### src/rtl/song_sequencer.sv
// Timed playback controller for the music-sheet ROM: steps through notes, holds each
// for its duration, renders a square wave on speaker, and inserts a silent gap between notes.
`timescale 1ns/1ps
module song_sequencer #(
    parameter int unsigned TICK_CYCLES = 6250000,
    parameter int unsigned GAP_CYCLES  = 500000
) (
    input  logic        clk,
    input  logic        reset,
    input  logic        start,
    input  logic        stop,
    input  logic        loop,
    input  logic [19:0] note,
    input  logic [4:0]  duration,
    input  logic        done,
    output logic [9:0]  number,
    output logic        speaker,
    output logic        playing,
    output logic        finished
);

    typedef enum logic [2:0] {S_IDLE, S_LOAD, S_PLAY, S_GAP, S_FINISH} state_t;

    state_t      r_state;
    logic [9:0]  r_number;
    logic        r_speaker;
    logic        r_playing;
    logic        r_finished;
    logic [19:0] r_note;
    logic [4:0]  r_dur;
    logic        r_last;
    logic [19:0] r_tone_cnt;
    logic [31:0] r_play_cnt;
    logic [31:0] r_gap_cnt;

    logic        w_eon_last;
    logic        w_eon_finish;
    logic [9:0]  w_eon_number;
    logic [31:0] w_play_last;
    logic        w_play_end;
    logic        w_tone_wrap;
    logic        w_tone_high;
    logic        w_gap_end;

    // A zero-duration note resolves end-of-note in LOAD, before last_r has been latched.
    assign w_eon_last   = (r_state == S_LOAD) ? done : r_last;
    assign w_eon_finish = w_eon_last && !loop;
    assign w_eon_number = w_eon_last ? 10'd0 : r_number + 10'd1;

    assign w_play_last = 32'(r_dur) * TICK_CYCLES - 32'd1;
    assign w_play_end  = (r_play_cnt == w_play_last);
    // Silent periods (0/1) keep the tone counter parked at zero.
    assign w_tone_wrap = (r_note < 20'd2) || (r_tone_cnt == r_note - 20'd1);
    assign w_tone_high = (r_note >= 20'd2) && (r_tone_cnt < (r_note >> 1));
    assign w_gap_end   = (r_gap_cnt == 32'(GAP_CYCLES - 1));

    always_ff @(posedge clk or posedge reset) begin
        if (reset) begin
            r_state    <= S_IDLE;
            r_number   <= 10'd0;
            r_speaker  <= 1'b0;
            r_playing  <= 1'b0;
            r_finished <= 1'b0;
            r_note     <= 20'd0;
            r_dur      <= 5'd0;
            r_last     <= 1'b0;
            r_tone_cnt <= 20'd0;
            r_play_cnt <= 32'd0;
            r_gap_cnt  <= 32'd0;
        end else if (stop) begin
            r_state    <= S_IDLE;
            r_number   <= 10'd0;
            r_speaker  <= 1'b0;
            r_playing  <= 1'b0;
            r_finished <= 1'b0;
        end else begin
            case (r_state)
                S_IDLE: begin
                    r_number  <= 10'd0;
                    r_speaker <= 1'b0;
                    if (start) begin
                        r_state   <= S_LOAD;
                        r_playing <= 1'b1;
                    end
                end
                S_LOAD: begin
                    r_note    <= note;
                    r_dur     <= duration;
                    r_last    <= done;
                    r_speaker <= 1'b0;
                    if (duration == 5'd0) begin
                        if (w_eon_finish) begin
                            r_state    <= S_FINISH;
                            r_playing  <= 1'b0;
                            r_finished <= 1'b1;
                        end else begin
                            r_number <= w_eon_number;
                        end
                    end else begin
                        r_state    <= S_PLAY;
                        r_tone_cnt <= 20'd0;
                        r_play_cnt <= 32'd0;
                    end
                end
                S_PLAY: begin
                    r_speaker  <= w_play_end ? 1'b0 : w_tone_high;
                    r_tone_cnt <= w_tone_wrap ? 20'd0 : r_tone_cnt + 20'd1;
                    r_play_cnt <= r_play_cnt + 32'd1;
                    if (w_play_end) begin
                        r_state   <= S_GAP;
                        r_gap_cnt <= 32'd0;
                    end
                end
                S_GAP: begin
                    r_speaker <= 1'b0;
                    if (w_gap_end) begin
                        if (w_eon_finish) begin
                            r_state    <= S_FINISH;
                            r_playing  <= 1'b0;
                            r_finished <= 1'b1;
                        end else begin
                            r_state  <= S_LOAD;
                            r_number <= w_eon_number;
                        end
                    end else begin
                        r_gap_cnt <= r_gap_cnt + 32'd1;
                    end
                end
                S_FINISH: begin
                    r_speaker <= 1'b0;
                    if (start) begin
                        r_state    <= S_LOAD;
                        r_number   <= 10'd0;
                        r_playing  <= 1'b1;
                        r_finished <= 1'b0;
                    end
                end
                default: begin
                    r_state <= S_IDLE;
                end
            endcase
        end
    end

    assign number   = r_number;
    assign speaker  = r_speaker;
    assign playing  = r_playing;
    assign finished = r_finished;

endmodule

### config.mk
export PLATFORM = ihp-sg13g2
export DESIGN_NAME = song_sequencer
export DESIGN_NICKNAME = d
export VERILOG_FILES = /design/src/rtl/song_sequencer.sv
export SDC_FILE = /design/constraint.sdc
export NUM_CORES = 1
export LEC_CHECK = 0
export BUFFER_PORTS_ARGS = -buffer_cell sg13g2_buf_1
export CORE_MARGIN = 25
export CORE_UTILIZATION = 35
export DETAILED_ROUTE_END_ITERATION = 8
export PLACE_DENSITY = 0.56
export SLEW_MARGIN = 20
export SYNTH_ARGS = -nofsm -noshare
export SYNTH_HDL_FRONTEND = slang
export SYNTH_SLANG_ARGS = --single-unit
### constraint.sdc
create_clock -name clk -period 6 [get_ports clk]
set_clock_uncertainty 0.1 [all_clocks]
set_input_delay 0.3 -clock clk [delete_from_list [all_inputs] [get_ports clk]]
set_output_delay 0.3 -clock clk [all_outputs]
set_load 0.03 [all_outputs]
### ihp-sg13g2_excerpts/config.mk
# From ihp-sg13g2/config.mk (excerpt)
# The design's config.mk overrides what is set with ?=.
export DONT_USE_CELLS += \
sg13g2_lgcp_1 \
sg13g2_sighold \
sg13g2_slgcp_1 \
sg13g2_dfrbp_2
export IO_PLACER_V ?= Metal2
export IO_PLACER_H ?= Metal3
export MIN_ROUTING_LAYER    ?= Metal2
export MAX_ROUTING_LAYER    ?= Metal5
### ihp-sg13g2_excerpts/tech.lef
# From ihp-sg13g2/lef/sg13g2_tech.lef (excerpt)
LAYER Metal1
  TYPE ROUTING ;
  DIRECTION HORIZONTAL ;
  PITCH 0.42 ;
  WIDTH 0.16 ;
END Metal1
LAYER Metal2
  TYPE ROUTING ;
  DIRECTION VERTICAL ;
  PITCH 0.48 ;
  WIDTH 0.20 ;
END Metal2
LAYER Metal3
  TYPE ROUTING ;
  DIRECTION HORIZONTAL ;
  PITCH 0.42 ;
  WIDTH 0.20 ;
END Metal3
LAYER Metal4
  TYPE ROUTING ;
  DIRECTION VERTICAL ;
  PITCH 0.48 ;
  WIDTH 0.20 ;
END Metal4
LAYER Metal5
  TYPE ROUTING ;
  DIRECTION HORIZONTAL ;
  PITCH 0.42 ;
  WIDTH 0.20 ;
END Metal5
# From ihp-sg13g2/lef/sg13g2_stdcell.lef (excerpt)
SITE CoreSite
  CLASS CORE ;
  SIZE 0.48 BY 3.78 ;
END CoreSite
### ihp-sg13g2_excerpts/setRC.tcl
# From ihp-sg13g2/setRC.tcl (excerpt)
# Resistance in kohm and capacitance in pF, per um of wire. Final timing uses extracted values instead.
set_layer_rc -layer Metal2 -resistance 2.53519E-03 -capacitance 1.69121E-04
set_layer_rc -layer Metal3 -resistance 1.54329E-03 -capacitance 1.82832E-04
set_layer_rc -layer Metal4 -resistance 6.31424E-04 -capacitance 1.66454E-04
set_layer_rc -layer Metal5 -resistance 6.84051E-04 -capacitance 8.57431E-05
set_wire_rc -signal -resistance 2.07259E-03 -capacitance 1.73072E-04
set_wire_rc -clock -resistance 2.48603E-03 -capacitance 1.44812E-04
### ihp-sg13g2_excerpts/cells.lib
/* An excerpt, not the whole library; the values are those that the flow read. Cells: for some kinds
   of gate, the type with the most instances after synthesis of the first run. It also covers part
   of the worst setup path after layout of the first run. Delay tables are given for some arcs of
   that path, cut to the rows and columns near its slews and loads. Other cells, attributes and
   tables are omitted. */
/* ihp-sg13g2/lib/sg13g2_stdcell_typ_1p20V_25C.lib */
library (sg13g2_stdcell_typ_1p20V_25C) {
  delay_model : table_lookup;
  capacitive_load_unit (1,pf);
  leakage_power_unit : "1pW";
  time_unit : "1ns";
  voltage_unit : "1V";
  input_threshold_pct_fall : 50;
  input_threshold_pct_rise : 50;
  nom_temperature : 25;
  nom_voltage : 1.2;
  output_threshold_pct_fall : 50;
  output_threshold_pct_rise : 50;
  slew_lower_threshold_pct_fall : 20;
  slew_lower_threshold_pct_rise : 20;
  slew_upper_threshold_pct_fall : 80;
  slew_upper_threshold_pct_rise : 80;
  operating_conditions (sg13g2_stdcell_typ_1p20V_25C) {
    process : 1;
    temperature : 25;
    voltage : 1.2;
  }
  lu_table_template (TIMING_DELAY_7x7ds1) {
    variable_1 : input_net_transition;
    variable_2 : total_output_net_capacitance;
  }
  cell (sg13g2_a21oi_1) {
    area : 9.072;
    pin (Y) {
      direction : "output";
      function : "!((A1*A2)+B1)";
      max_capacitance : 0.3;
      timing () {
        related_pin : "A1";
        timing_sense : negative_unate;
        timing_type : combinational;
        cell_fall (TIMING_DELAY_7x7ds1) {
          index_1 ("0.174, 0.3294, 0.6408");
          index_2 ("0.001, 0.0234, 0.039");
          values ( \
            "0.0868663, 0.213236, 0.281434", \
            "0.112125, 0.271752, 0.351187", \
            "0.147382, 0.359059, 0.459309" \
          );
        }
      }
    }
    pin (A1) {
      direction : "input";
      capacitance : 0.00301392;
    }
    pin (A2) {
      direction : "input";
      capacitance : 0.00304949;
    }
    pin (B1) {
      direction : "input";
      capacitance : 0.00287829;
    }
  }
  cell (sg13g2_buf_1) {
    area : 7.2576;
    pin (X) {
      direction : "output";
      function : "A";
      max_capacitance : 0.3;
      timing () {
        related_pin : "A";
        timing_sense : positive_unate;
        timing_type : combinational;
        cell_fall (TIMING_DELAY_7x7ds1) {
          index_1 ("0.0966, 0.174, 0.3294");
          index_2 ("0.0234, 0.039, 0.0648");
          values ( \
            "0.142136, 0.177085, 0.234525", \
            "0.163464, 0.198522, 0.256115", \
            "0.194589, 0.229552, 0.287209" \
          );
        }
      }
    }
    pin (A) {
      direction : "input";
      capacitance : 0.00226339;
    }
  }
  cell (sg13g2_dfrbpq_1) {
    area : 48.9888;
    cell_leakage_power : 510.516;
    pin (Q) {
      direction : "output";
      function : "IQ";
      max_capacitance : 0.3;
      timing () {
        related_pin : "CLK";
        timing_sense : non_unate;
        timing_type : rising_edge;
        cell_rise (TIMING_DELAY_7x7ds1) {
          index_1 ("0.0186, 0.0966, 0.174");
          index_2 ("0.001, 0.0234");
          values ( \
            "0.156312, 0.221556", \
            "0.193883, 0.259702", \
            "0.219552, 0.28525" \
          );
        }
      }
    }
    pin (CLK) {
      direction : "input";
      capacitance : 0.00276968;
    }
    pin (D) {
      direction : "input";
      capacitance : 0.00141962;
    }
    pin (RESET_B) {
      direction : "input";
      capacitance : 0.00508666;
    }
    ff (IQ,IQN) {
      clear : "RESET_B'";
      clocked_on : "CLK";
      next_state : "D";
    }
  }
  cell (sg13g2_nand2_1) {
    area : 7.2576;
    cell_leakage_power : 81.2456;
    pin (Y) {
      direction : "output";
      function : "!(A*B)";
      max_capacitance : 0.3;
    }
    pin (A) {
      direction : "input";
      capacitance : 0.00288593;
    }
    pin (B) {
      direction : "input";
      capacitance : 0.00297812;
    }
  }
  cell (sg13g2_nand4_1) {
    area : 10.8864;
    pin (Y) {
      direction : "output";
      function : "!(A*B*C*D)";
      max_capacitance : 0.3;
      timing () {
        related_pin : "A";
        timing_sense : negative_unate;
        timing_type : combinational;
        cell_fall (TIMING_DELAY_7x7ds1) {
          index_1 ("0.0186, 0.0966, 0.174");
          index_2 ("0.001, 0.0234");
          values ( \
            "0.0571422, 0.23621", \
            "0.0832838, 0.269501", \
            "0.101703, 0.302745" \
          );
        }
      }
    }
    pin (A) {
      direction : "input";
      capacitance : 0.00287103;
    }
    pin (B) {
      direction : "input";
      capacitance : 0.00301034;
    }
    pin (C) {
      direction : "input";
      capacitance : 0.00302907;
    }
    pin (D) {
      direction : "input";
      capacitance : 0.00299934;
    }
  }
  cell (sg13g2_nor2_1) {
    area : 7.2576;
    cell_leakage_power : 82.9235;
    pin (Y) {
      direction : "output";
      function : "!(A+B)";
      max_capacitance : 0.3;
    }
    pin (A) {
      direction : "input";
      capacitance : 0.00304068;
    }
    pin (B) {
      direction : "input";
      capacitance : 0.00291906;
    }
  }
  cell (sg13g2_nor4_1) {
    area : 10.8864;
    pin (Y) {
      direction : "output";
      function : "!(A+B+C+D)";
      max_capacitance : 0.3;
      timing () {
        related_pin : "A";
        timing_sense : negative_unate;
        timing_type : combinational;
        cell_rise (TIMING_DELAY_7x7ds1) {
          index_1 ("0.0966, 0.174");
          index_2 ("0.001, 0.0234, 0.039");
          values ( \
            "0.141161, 0.408673, 0.592505", \
            "0.158012, 0.427982, 0.612178" \
          );
        }
      }
    }
    pin (A) {
      direction : "input";
      capacitance : 0.00298675;
    }
    pin (B) {
      direction : "input";
      capacitance : 0.003003;
    }
    pin (C) {
      direction : "input";
      capacitance : 0.00297233;
    }
    pin (D) {
      direction : "input";
      capacitance : 0.00283259;
    }
  }
  cell (sg13g2_o21ai_1) {
    area : 9.072;
    cell_leakage_power : 126.64;
    pin (Y) {
      direction : "output";
      function : "!((A1+A2)*B1)";
      max_capacitance : 0.3;
      timing () {
        related_pin : "A1";
        timing_sense : negative_unate;
        timing_type : combinational;
        cell_rise (TIMING_DELAY_7x7ds1) {
          index_1 ("0.0186, 0.0966, 0.174, 0.3294");
          index_2 ("0.001, 0.0234");
          values ( \
            "0.0668415, 0.223627", \
            "0.0953483, 0.256032", \
            "0.113884, 0.283765", \
            "0.14018, 0.334521" \
          );
        }
      }
    }
    pin (A1) {
      direction : "input";
      capacitance : 0.00337155;
    }
    pin (A2) {
      direction : "input";
      capacitance : 0.0033406;
    }
    pin (B1) {
      direction : "input";
      capacitance : 0.00320963;
    }
  }
  cell (sg13g2_xnor2_1) {
    area : 14.5152;
    cell_leakage_power : 194.767;
    pin (Y) {
      direction : "output";
      function : "!(A^B)";
      max_capacitance : 0.3;
    }
    pin (A) {
      direction : "input";
      capacitance : 0.00562179;
    }
    pin (B) {
      direction : "input";
      capacitance : 0.00508831;
    }
  }
}
=== Cells and area after synthesis of the first run, for the excerpt's cell types ===
{| class="wikitable"
|+ Instances and area
! cell !! count !! total area (um^2)
|-
| dfrbpq_1 || 126 || 6172.6
|-
| o21ai_1 || 112 || 1016.1
|-
| nor2_1 || 102 || 740.3
|-
| nand2_1 || 72 || 522.5
|-
| xnor2_1 || 53 || 769.3
|-
| buf_1 || 50 || 362.9
|-
| a21oi_1 || 35 || 317.5
|-
| nand4_1 || 33 || 359.3
|-
| nor4_1 || 18 || 196.0
|-
| types not in the excerpt (25) || 396 || 4424.8
|-
| all cells || 997 || 14881.2
|}

=== Cell delays on the worst setup path of the routed design of the first run ===
Extracted parasitics: loads include the wires, and delays are computed at the effective capacitance, not at the whole load.

* Path kind: flip-flop to flip-flop
* Clock arrival at the launching flip-flop: 0.3766 ns

{| class="wikitable"
|+ Arcs
! cell !! timing arc !! transitions !! input wire delay (ns) !! input transition (ns) !! load (pF) !! arc delay (ns)
|-
| dfrbpq_1 || CLK -> Q || rise -> rise || 0.0000 || 0.0223 || 0.0061 || 0.1729
|-
| buf_1 || A -> X || rise -> rise || 0.0000 || 0.0354 || 0.0350 || 0.1548
|-
| buf_1 || A -> X || rise -> rise || 0.0005 || 0.1481 || 0.0231 || 0.1625
|-
| buf_1 || A -> X || rise -> rise || 0.0002 || 0.1013 || 0.0259 || 0.1572
|-
| buf_1 || A -> X || rise -> rise || 0.0003 || 0.1117 || 0.0353 || 0.1862
|-
| xor2_1 || B -> X || rise -> rise || 0.0006 || 0.1494 || 0.0071 || 0.1565
|-
| xnor2_1 || A -> Y || rise -> fall || 0.0001 || 0.0916 || 0.0042 || 0.0899
|-
| a22oi_1 || A2 -> Y || fall -> rise || 0.0000 || 0.0498 || 0.0046 || 0.0947
|-
| nand4_1 || A -> Y || rise -> fall || 0.0000 || 0.0787 || 0.0072 || 0.1288
|-
| nor4_1 || A -> Y || fall -> rise || 0.0000 || 0.1198 || 0.0062 || 0.2087
|-
| a21oi_1 || A1 -> Y || rise -> fall || 0.0001 || 0.1740 || 0.0202 || 0.1952
|-
| buf_1 || A -> X || fall -> fall || 0.0004 || 0.1564 || 0.0395 || 0.1944
|-
| buf_1 || A -> X || fall -> fall || 0.0007 || 0.1281 || 0.0432 || 0.1944
|-
| o21ai_1 || A1 -> Y || fall -> rise || 0.0004 || 0.1391 || 0.0043 || 0.1298
|-
| o21ai_1 || B1 -> Y || rise -> fall || 0.0000 || 0.0872 || 0.0046 || 0.0664
|}

* Data arrival time: 2.6726 ns
* Data required time: 6.1347 ns
* Slack: 3.4621 ns

==> flow_metrics.py, run 1 <==
metrics = {
    "sta": {
        "relSlewSlack_pct": 76.5,
        "tns_ps": 0,
        "hold_ws_ps": 87.0,
        "fmax_mhz": 394,
        "period_share_pct": 42.3,
        "rsz0062_at_grt": "no",
        "period_minus_slack_ps": 2540,
        "slew_viol_final": 0,
        "hold_violations": 0,
        "setup-violations-final": 0,
        "drv_fanout": 1,
        "tightest_slew_ps": 590,
    },
    "worst_setup_path": {
        "crit_path_start_kind": "flip-flop",
        "ff2ff_path_depth": 14,
        "reg2reg_slack_ps": 3460,
        "rr_startpoint": "r_dur[0]",
        "crit_path_end": "r_gap_cnt[19]",
        "cp.required_ps": 6130,
        "reg2reg_to": "r_gap_cnt[19]",
        "end_kind": "flip-flop",
        "worstPathArrival_ps": 2670,
        "crit_start": "r_dur[0]",
        "critical_path_class": "flip-flop to flip-flop",
        "path_max_fanout": 8,
    },
    "synth": {
        "synth_cell_types": 34,
        "synth_area_sq_um": 14900,
        "synth.avg_cell_area_sq_um": 14.9,
        "syn_nets": 1028,
        "yosysWarnings": 1,
        "synth_seq_cells": 126,
        "syn_inst": 997,
        "synth_seq_area_share_pct": 41.5,
    },
    "global_routing": {
        "metal4_usage_pct": 0.0530,
        "gr-total-overflow": 0,
        "antenna_found_initial": 0,
        "busiest_layer": "Metal2",
        "grt_util_metal2_pct": 14.6,
        "grt_pass1_vias": 7131,
        "grt.metal3_usage_pct": 9.08,
        "grt_max_degree": 17,
        "grt_pass1_wl_mm": 45.8,
        "grt_usage_pct": 5.80,
    },
    "die": {
        "core-area_sq_um": 41900,
        "ioPinCount": 44,
        "die_x_microns": 256,
        "die_h_microns": 256,
        "die_area_sq_um": 65600,
        "tap_cells": 0,
        "rows": 54,
        "initial_core_util_pct": 35.5,
    },
    "place": {
        "dpl_cell_area_sq_um": 14800,
        "gp_congestion": 0.489,
        "io_buffers": 43,
        "hpwl_mm": 20.9,
    },
    "status": {
        "outcome": "complete, but fails checks",
        "violations": "max-fanout violations",
    },
    "layout": {
        "diodes": 0,
        "syn_to_final_growth_pct": 12.4,
        "nNetsFinal": 1119,
        "finalInstanceArea_sq_um": 16700,
        "nFillCells": 2637,
        "drive_above_1_share_pct": 5.61,
    },
    "drt": {
        "vias": 7010,
        "via_per_inst": 6.44,
        "drt_pass1_iterations": 4,
        "drtIter0Drc": 424,
        "wl_per_cell_microns": 26.0,
        "drc": 0,
        "antenna_left": 0,
        "wl_mm": 28.3,
    },
    "clock_tree": {
        "clk_latency_ps": 380,
        "cts.path.max_buffers": 3,
        "clkTransAtPathRegs_ps": 30,
        "htree_levels": 5,
        "cts_inserted_buffers": 49,
        "cts-root-buf": "buf_8",
        "cts_sinks": 126,
        "cts_tree": "done",
    },
    "min_path": {
        "hp-class": "primary input to flip-flop",
    },
    "pwr": {
        "power_mw": 3.20,
        "irDropWorstVdd_v": 0.00301,
        "p_leak_nw": 1660,
        "power_density_nw_per_um2": 191,
    },
    "flow_run": {
        "max_cap_viol_count": 0,
    },
}
## synth_stat cells, drive strengths merged
library cell  instances  area, sq um
or4                   6         87.1
nand3                36          327
nand4                33          359
o21ai               112         1020
nor2b                23          209
a21oi                35          318
or2                   8         72.6
a22oi                13          141
or3                   6         76.2
and2                 28          254
and4                 13          189
nor4                 20          240
nand2b               33          305
dfrbpq              126         6170
nand3b                8          102
mux2                 26          472
xor2                 45          653
nor2                104          762
a21o                  9          116
a221oi               10          145
buf                  94          875
inv                  39          212
nand2                72          523
nor3                 35          361
xnor2                53          769
and3                 10          127
## registers in the layout (all words and copies together), names as in the netlist
register,flops
number,10
r_last,1
playing,1
r_note,20
r_tone_cnt,20
r_play_cnt,32
speaker,1
r_gap_cnt,32
r_state,3
r_dur,5
finished,1
## power by group
| group | internal [mW] | total [mW] | switching, mW |
|---|---|---|---|
| sequential | 1.33 | 1.46 | 0.126 |
| combinational | 0.284 | 0.620 | 0.336 |
| clock | 0.790 | 1.12 | 0.327 |
## layout make-up
class / count / area (sq um) / share of cell area (%)
multi-input combinational: 738 / 7620 / 45.6
sequential: 126 / 6170 / 36.9
clock inverter: 2 / 10.9 / 0.0651
timing repair buffer: 134 / 1200 / 7.17
clock buffer: 49 / 1500 / 9.00
inverter: 39 / 212 / 1.27
## worst min path at each step
stage	depth (start not counted)	start	to	slack (ps)
floorplan	1	r_gap_cnt[3]	r_gap_cnt[3]	170
global placement	2	r_gap_cnt[31]	r_gap_cnt[31]	190
detailed placement	1	r_gap_cnt[15]	r_gap_cnt[15]	190
CTS	2	duration[1]	r_dur[1]	20
global route	2	done	r_last	30
finish	2	done	r_last	90
## worst max-delay path: stages, from the launching register on
cell and delay [ps]:
dfrbpq_1 170, buf_1 150, buf_1 160, buf_1 160, buf_1 190, xor2_1 160
xnor2_1 90, a22oi_1 90, nand4_1 130, nor4_1 210, a21oi_1 200, buf_1 190
buf_1 190, o21ai_1 130, o21ai_1 70
## per-layer routing
metal	wire length [microns]	part of all wire, %	vias to the layer above
Metal1	-	-	3683
Metal2	15600	55	3216
Metal3	12200	43	109
Metal4	457	1.6	2
Metal5	0	0	-
## kinds of logic after synthesis
kind of cell              Yosys count  synth area share [%]
and+or+nand+nor                   435                  26.8
AOI/OAI and AO/OA                 179                  11.7
buffers and inverters             133                  7.30
DFF                               126                  41.5
xor gates and xnor gates           98                  9.56
muxes                              26                  3.17
## placed cells by master, fill, tap and decap left out, drive strengths merged
cell         Yosys  layout
xor2            45      45
nand2           72      72
buf             94     158
or3              6       6
nand3           36      36
nor2           104     104
and4            13      13
or4              6       6
nand2b          33      33
nand3b           8       8
dfrbpq         126     126
mux2            26      26
o21ai          112     112
nor4            20      20
a21oi           35      35
and3            10      10
inv             39      41
or2              8       8
and2            28      28
nor3            35      35
dlygate4sd3      0      25
a21o             9       9
a221oi          10      10
a22oi           13      13
nor2b           23      23
xnor2           53      53
nand4           33      33
## through the flow
step           utilization [%]  std cells  setup WS [ps]
2_1_floorplan                -        997           3240
3_3_place_gp              35.3       1012           3580
3_5_place_dp              35.3       1012           3510
4_1_cts                   39.8       1085           3490
5_1_grt                   39.9       1088           3110
6_report                  39.9       1088           3460
## repair_timing
item | CTS | global route
hold buffers | 22 | 3
resized for setup | 0 | 0
hold endpoints to repair | 22 | 3
setup buffers | 0 | 0
No activity file was read; power rests on OpenSTA's default activity.
==> run 2: changes to the inputs <==
- PLACE_DENSITY: 0.56 -> 0.58
- clock period: 6 -> 2.1 ns (I/O delays scaled with it)
==> run 2 against run 1 <==
  * The flow still finishes with violations (max-fanout violations)
  * Flip-flop and latch count did not move
  * Count of clock-buffer cells in the layout stayed put
  * Combinational power rose to 3.1 times the previous value
==> flow_metrics.py, run 2 (synthesis results as in run 1) <==
metrics = {
    "status": {
        "outcome": "complete, but fails checks",
        "violations": "max-fanout violations",
    },
    "worst_setup_path": {
        "reg2reg_to": "speaker",
        "path_max_fanout": 8,
        "cp_top_family": "simple AND/OR/NAND/NOR gates",
        "end_kind": "flip-flop",
        "worstPathArrival_ps": 2120,
        "reg2reg_slack_ps": 120,
        "crit_path_start_kind": "flip-flop",
        "path_cells": "buf_1 -> o21ai_1 -> buf_1 -> a21o_1 -> a22oi_1 -> nand4_1 -> nor4_1 -> nand4_1 -> buf_1 -> buf_1 -> buf_1 -> nand2_1 -> a22oi_1",
        "cp.buffers_inverters": 5,
        "max_stage_delay_ps": 240,
        "crit_top_cell": "buf_1",
        "ff2ff_path_depth": 13,
        "critical_path_class": "flip-flop to flip-flop",
        "cp.required_ps": 2240,
        "rr_startpoint": "r_dur[3]",
        "cp_slowest_cell": "dfrbpq_1",
    },
    "place": {
        "dp_slack_ps": -38.3,
        "io_buffers": 43,
        "gp_congestion": 0.486,
        "hpwl_mm": 21.4,
    },
    "layout": {
        "diodes": 0,
        "layout_common_cells": "133 x buf_1, 126 x dfrbpq_1, 112 x o21ai_1",
        "postLayoutCoreUtil_pct": 41.1,
        "reg_top3": "r_gap_cnt (32), r_play_cnt (32)",
        "final_common_cell": "buf_1",
        "nNetsFinal": 1164,
        "syn_to_final_growth_pct": 15.8,
        "regArea_sq_um": 6170,
        "multiInputGateArea_sq_um": 7690,
        "drive_above_1_share_pct": 7.59,
        "nFillCells": 2607,
    },
    "die": {
        "initial_core_util_pct": 35.5,
        "rows": 54,
        "tap_cells": 0,
        "die_x_microns": 256,
        "core-area_sq_um": 41900,
        "ioPinCount": 44,
        "die_area_sq_um": 65600,
        "die_h_microns": 256,
    },
    "sta": {
        "fmax_mhz": 505,
        "period_share_pct": 94.2,
        "tightest_slew_ps": 306,
        "drv_fanout": 1,
        "slew_viol_final": 0,
        "setup-violations-final": 0,
        "hold_ws_ps": 32.4,
        "relSlewSlack_pct": 87.8,
        "period_minus_slack_ps": 1980,
        "setup_ws_ps": 121,
        "hold_violations": 0,
        "tns_ps": 0,
    },
    "global_routing": {
        "grt_util_metal2_pct": 15.4,
        "antenna_found_initial": 0,
        "grt_pass1_vias": 7132,
        "grt_max_degree": 17,
        "busiest_layer": "Metal2",
        "grt_usage_pct": 5.91,
        "gr-total-overflow": 0,
        "grt_pass1_wl_mm": 46.1,
        "grt.metal3_usage_pct": 8.90,
        "metal4_usage_pct": 0,
    },
    "pwr": {
        "irDropWorstVdd_v": 0.0160,
        "p_leak_nw": 1640,
        "power_density_nw_per_um2": 538,
    },
    "clock_tree": {
        "clk_latency_ps": 380,
        "cts_tree": "done",
        "cts-root-buf": "buf_8",
        "htree_levels": 5,
        "cts.path.max_buffers": 3,
        "clkTransAtPathRegs_ps": 20,
        "cts_sinks": 126,
        "cts_inserted_buffers": 49,
    },
    "min_path": {
        "hp-start": "stop",
        "hold_depth": 3,
        "hp-class": "primary input to flip-flop",
        "holdPathEnd": "r_state[0]",
    },
    "drt": {
        "antenna_left": 0,
        "wl_per_cell_microns": 25.2,
        "drtIter0Drc": 412,
        "drc": 0,
        "vias": 7077,
        "wl_mm": 28.6,
        "drt_pass1_iterations": 4,
        "via_per_inst": 6.25,
    },
    "flow_run": {
        "max_cap_viol_count": 0,
    },
}
[run 2: cell types whose count changed in the layout (fill, tap and decap cells not counted), moves of 4 or more]
cell / previous run / this run
buf_1: 109 / 133
buf_2: 0 / 11
buf_4: 0 / 5
dlygate4sd3_1: 25 / 29
nor4_1: 18 / 13
nor4_2: 2 / 7
[run 2: per-stage QoR]
stage / cell area [sq um] / power (mW) / instances
CTS: 17100 / 9.26 / 1124
floorplan: 14900 / 5.59 / 997
global route: 17200 / 9.72 / 1133
global placement: 15100 / 5.98 / 1044
detailed placement: 15100 / 6.00 / 1044
finish: 17200 / 9.27 / 1133
[run 2: routing by layer]
metal / up-vias / routed length [microns]
Metal1: 3780 / -
Metal4: 0 / 700
Metal3: 110 / 12200
Metal2: 3187 / 15700
Metal5: - / 0
[run 2: layout make-up]
class | instances | share of cell area [%]
Inverter | 39 | 1.24
Clock buffer | 49 | 8.73
Clock inverter | 2 | 0.0632
Sequential cell | 126 | 35.8
Timing Repair Buffer | 179 | 9.49
Multi-Input combinational cell | 738 | 44.6
[run 2: worst max path at each step]
stage	start	endpoint	slack, ps	cells past startpoint
CTS	r_note[5]	r_tone_cnt[19]	20	9
finish	r_dur[3]	speaker	120	13
floorplan	r_gap_cnt[0]	r_gap_cnt[31]	360	13
global route	r_note[1]	r_tone_cnt[3]	-3	10
detailed placement	r_note[1]	r_tone_cnt[8]	-40	9
global placement	r_note[1]	r_tone_cnt[8]	3	10
[run 2: what timing repair did]
item | in CTS | in global routing
gates cloned | 0 | 0
resized for setup | 2 | 10
hold buffers | 29 | 0
setup endpoints to repair | 20 | 49
hold endpoints to repair | 30 | 0
pin swaps | 0 | 7
setup buffers | 0 | 9
[run 2: worst min-delay path, delay by kind of cell]
kind                   cells  cell delay, ps
AOI/OAI and AO/OA          1              60
buffers and inverters      2             280
[run 2: power by group]
| part | switching, mW | internal, mW |
|---|---|---|
| logic | 1.03 | 0.894 |
| clock network | 0.934 | 2.26 |
| registers | 0.345 | 3.81 |
==> run 3: changes to the inputs <==
- CORE_UTILIZATION: 35 -> 55
- PLACE_DENSITY: 0.58 -> 0.82
==> run 3 against run 2 <==
  * The run still ends with max-fanout violations unresolved
  * Maximum frequency down 0.34%
  * Flip-flop and latch count unchanged
  * Sequential share of layout area up 0.28 points
  * Die area down 30%
  * Final cell count down 1.1%
  * Largest cell class unchanged
  * Highest routed layer unchanged
==> flow_metrics.py, run 3 (synthesis results as in run 1) <==
metrics = {
    "status": {
        "outcome": "complete, but fails checks",
        "violations": "max-fanout violations",
    },
    "layout": {
        "drive_above_1_share_pct": 7.76,
        "layout_common_cells": "125 x dfrbpq_1, 121 x buf_1, 112 x o21ai_1",
        "diodes": 0,
        "syn_to_final_growth_pct": 14.9,
        "finalInstanceArea_sq_um": 17100,
        "reg_top3": "r_gap_cnt (32), r_play_cnt (32)",
        "final_common_cell": "dfrbpq_1",
        "nNetsFinal": 1152,
        "stdcell_count": 1121,
        "nFillCells": 1304,
    },
    "die": {
        "core-area_sq_um": 26600,
        "tap_cells": 0,
        "ioPinCount": 44,
        "rows": 43,
        "die_x_microns": 214,
        "initial_core_util_pct": 55.9,
        "die_h_microns": 214,
        "die_area_sq_um": 46000,
    },
    "pwr": {
        "irDropWorstVdd_v": 0.00969,
        "switching_power_mw": 2.34,
        "power_density_nw_per_um2": 543,
        "intPower_mw": 6.95,
        "combPwrFrac_pct": 20.8,
        "switching_share_pct": 25.2,
        "p_leak_nw": 710,
        "power_frac_clock_pct": 34.1,
        "seqPwrFrac_pct": 45.2,
        "power_mw": 9.29,
    },
    "worst_setup_path": {
        "crit_path_start_kind": "flip-flop",
        "end_kind": "flip-flop",
        "ff2ff_path_depth": 12,
        "rr_startpoint": "r_dur[1]",
        "reg2reg_slack_ps": 110,
        "path_max_fanout": 8,
        "reg2reg_to": "r_gap_cnt[30]",
        "cp.required_ps": 2240,
        "critical_path_class": "flip-flop to flip-flop",
        "worstPathArrival_ps": 2120,
    },
    "drt": {
        "drt_pass1_iterations": 5,
        "wl_per_cell_microns": 26.1,
        "drtIter0Drc": 614,
        "via_per_inst": 6.73,
        "vias": 7541,
        "drc": 0,
        "wl_mm": 29.2,
        "antenna_left": 0,
    },
    "clock_tree": {
        "clkTransAtPathRegs_ps": 20,
        "cts.path.max_buffers": 3,
        "cts_tree": "done",
        "clk_latency_ps": 370,
        "cts_sinks": 126,
        "htree_levels": 5,
        "cts_inserted_buffers": 49,
        "cts-root-buf": "buf_8",
    },
    "place": {
        "dpl_cell_area_sq_um": 15000,
        "gp_congestion": 0.506,
        "io_buffers": 43,
        "place_inst": 1037,
        "hpwl_mm": 20.4,
    },
    "sta": {
        "hold_ws_ps": 18.6,
        "period_minus_slack_ps": 1990,
        "setup-violations-final": 0,
        "hold_violations": 0,
        "drv_fanout": 1,
        "relSlewSlack_pct": 86.9,
        "tightest_slew_ps": 327,
        "period_share_pct": 94.6,
        "fmax_mhz": 504,
        "slew_viol_final": 0,
    },
    "global_routing": {
        "grt_max_degree": 17,
        "grt_pass1_vias": 7109,
        "grt_pass1_wl_mm": 46.4,
        "gr-total-overflow": 0,
        "antenna_found_initial": 0,
        "grt_usage_pct": 8.52,
    },
    "flow_run": {
        "max_cap_viol_count": 0,
    },
    "min_path": {
        "hp-class": "primary input to asynchronous set/reset pin",
    },
}
## run 3: changes by cell type in the layout (fill, tap and decap cells not counted), sizes merged
| cell | before | now |
|---|---|---|
| dlygate4sd3 | 29 | 28 |
| buf | 199 | 188 |
## run 3: layout make-up
| cell class | instances | area (sq um) | area share [%] |
|---|---|---|---|
| Multi-Input combinational cell | 738 | 7680 | 44.9 |
| Inverter | 39 | 214 | 1.25 |
| Sequential cell | 126 | 6170 | 36.1 |
| Clock buffer | 49 | 1500 | 8.80 |
| Clock inverter | 2 | 10.9 | 0.0637 |
| Timing Repair Buffer | 167 | 1520 | 8.86 |
## run 3: critical path, stage by stage (launching register included)
cell,delay [ps]
dfrbpq_1,220
buf_2,150
buf_1,160
xor2_1,130
o21ai_1,60
nor3_1,100
nand4_1,170
nor4_2,190
a21oi_1,90
buf_4,110
buf_2,130
o21ai_1,160
o21ai_1,90
## run 3: worst max path at each step
stage / from / to / slack [ps] / depth (start not counted)
detailed placement: r_note[1] / r_tone_cnt[6] / -30 / 10
floorplan: r_gap_cnt[0] / r_gap_cnt[31] / 360 / 13
CTS: r_dur[3] / r_gap_cnt[30] / 5 / 12
global placement: r_note[1] / r_tone_cnt[3] / 5 / 10
global route: r_note[1] / r_tone_cnt[11] / -20 / 11
finish: r_dur[1] / r_gap_cnt[30] / 110 / 12
## run 3: power by group through the flow
stage / Clock (mW) / Combinational (mW) / Sequential [mW]
finish: 3.16 / 1.93 / 4.20
global route: 3.29 / 2.12 / 4.24
CTS: 3.17 / 1.83 / 4.17
detailed placement: 0 / 1.78 / 4.19
global placement: 0 / 1.74 / 4.16
floorplan: 0 / 1.60 / 3.99
## run 3: what timing repair did
item | in CTS | in global routing
hold buffers | 28 | 0
setup buffers | 0 | 5
pin swaps | 0 | 9
endpoints found under the setup margin | 9 | 51
resized for setup | 1 | 15
endpoints found under the hold margin | 29 | 0
## run 3: through the flow
stage          TNS, ps  util (%)  worst slack, ps
2_1_floorplan        0         -              356
3_3_place_gp         0      56.4             5.05
3_5_place_dp      -141      56.4            -25.4
4_1_cts              0      63.9             4.95
5_1_grt          -96.1      64.3            -18.9
6_report             0      64.3              114
## run 3: per-layer routing
| layer | wire length (microns) | up-vias | track usage, % |
|---|---|---|---|
| Metal4 | 1560 | 0 | 0.183 |
| Metal3 | 11600 | 261 | 11.9 |
| Metal1 | - | 3755 | - |
| Metal2 | 16000 | 3525 | 23.3 |
| Metal5 | 0 | - | 0 |
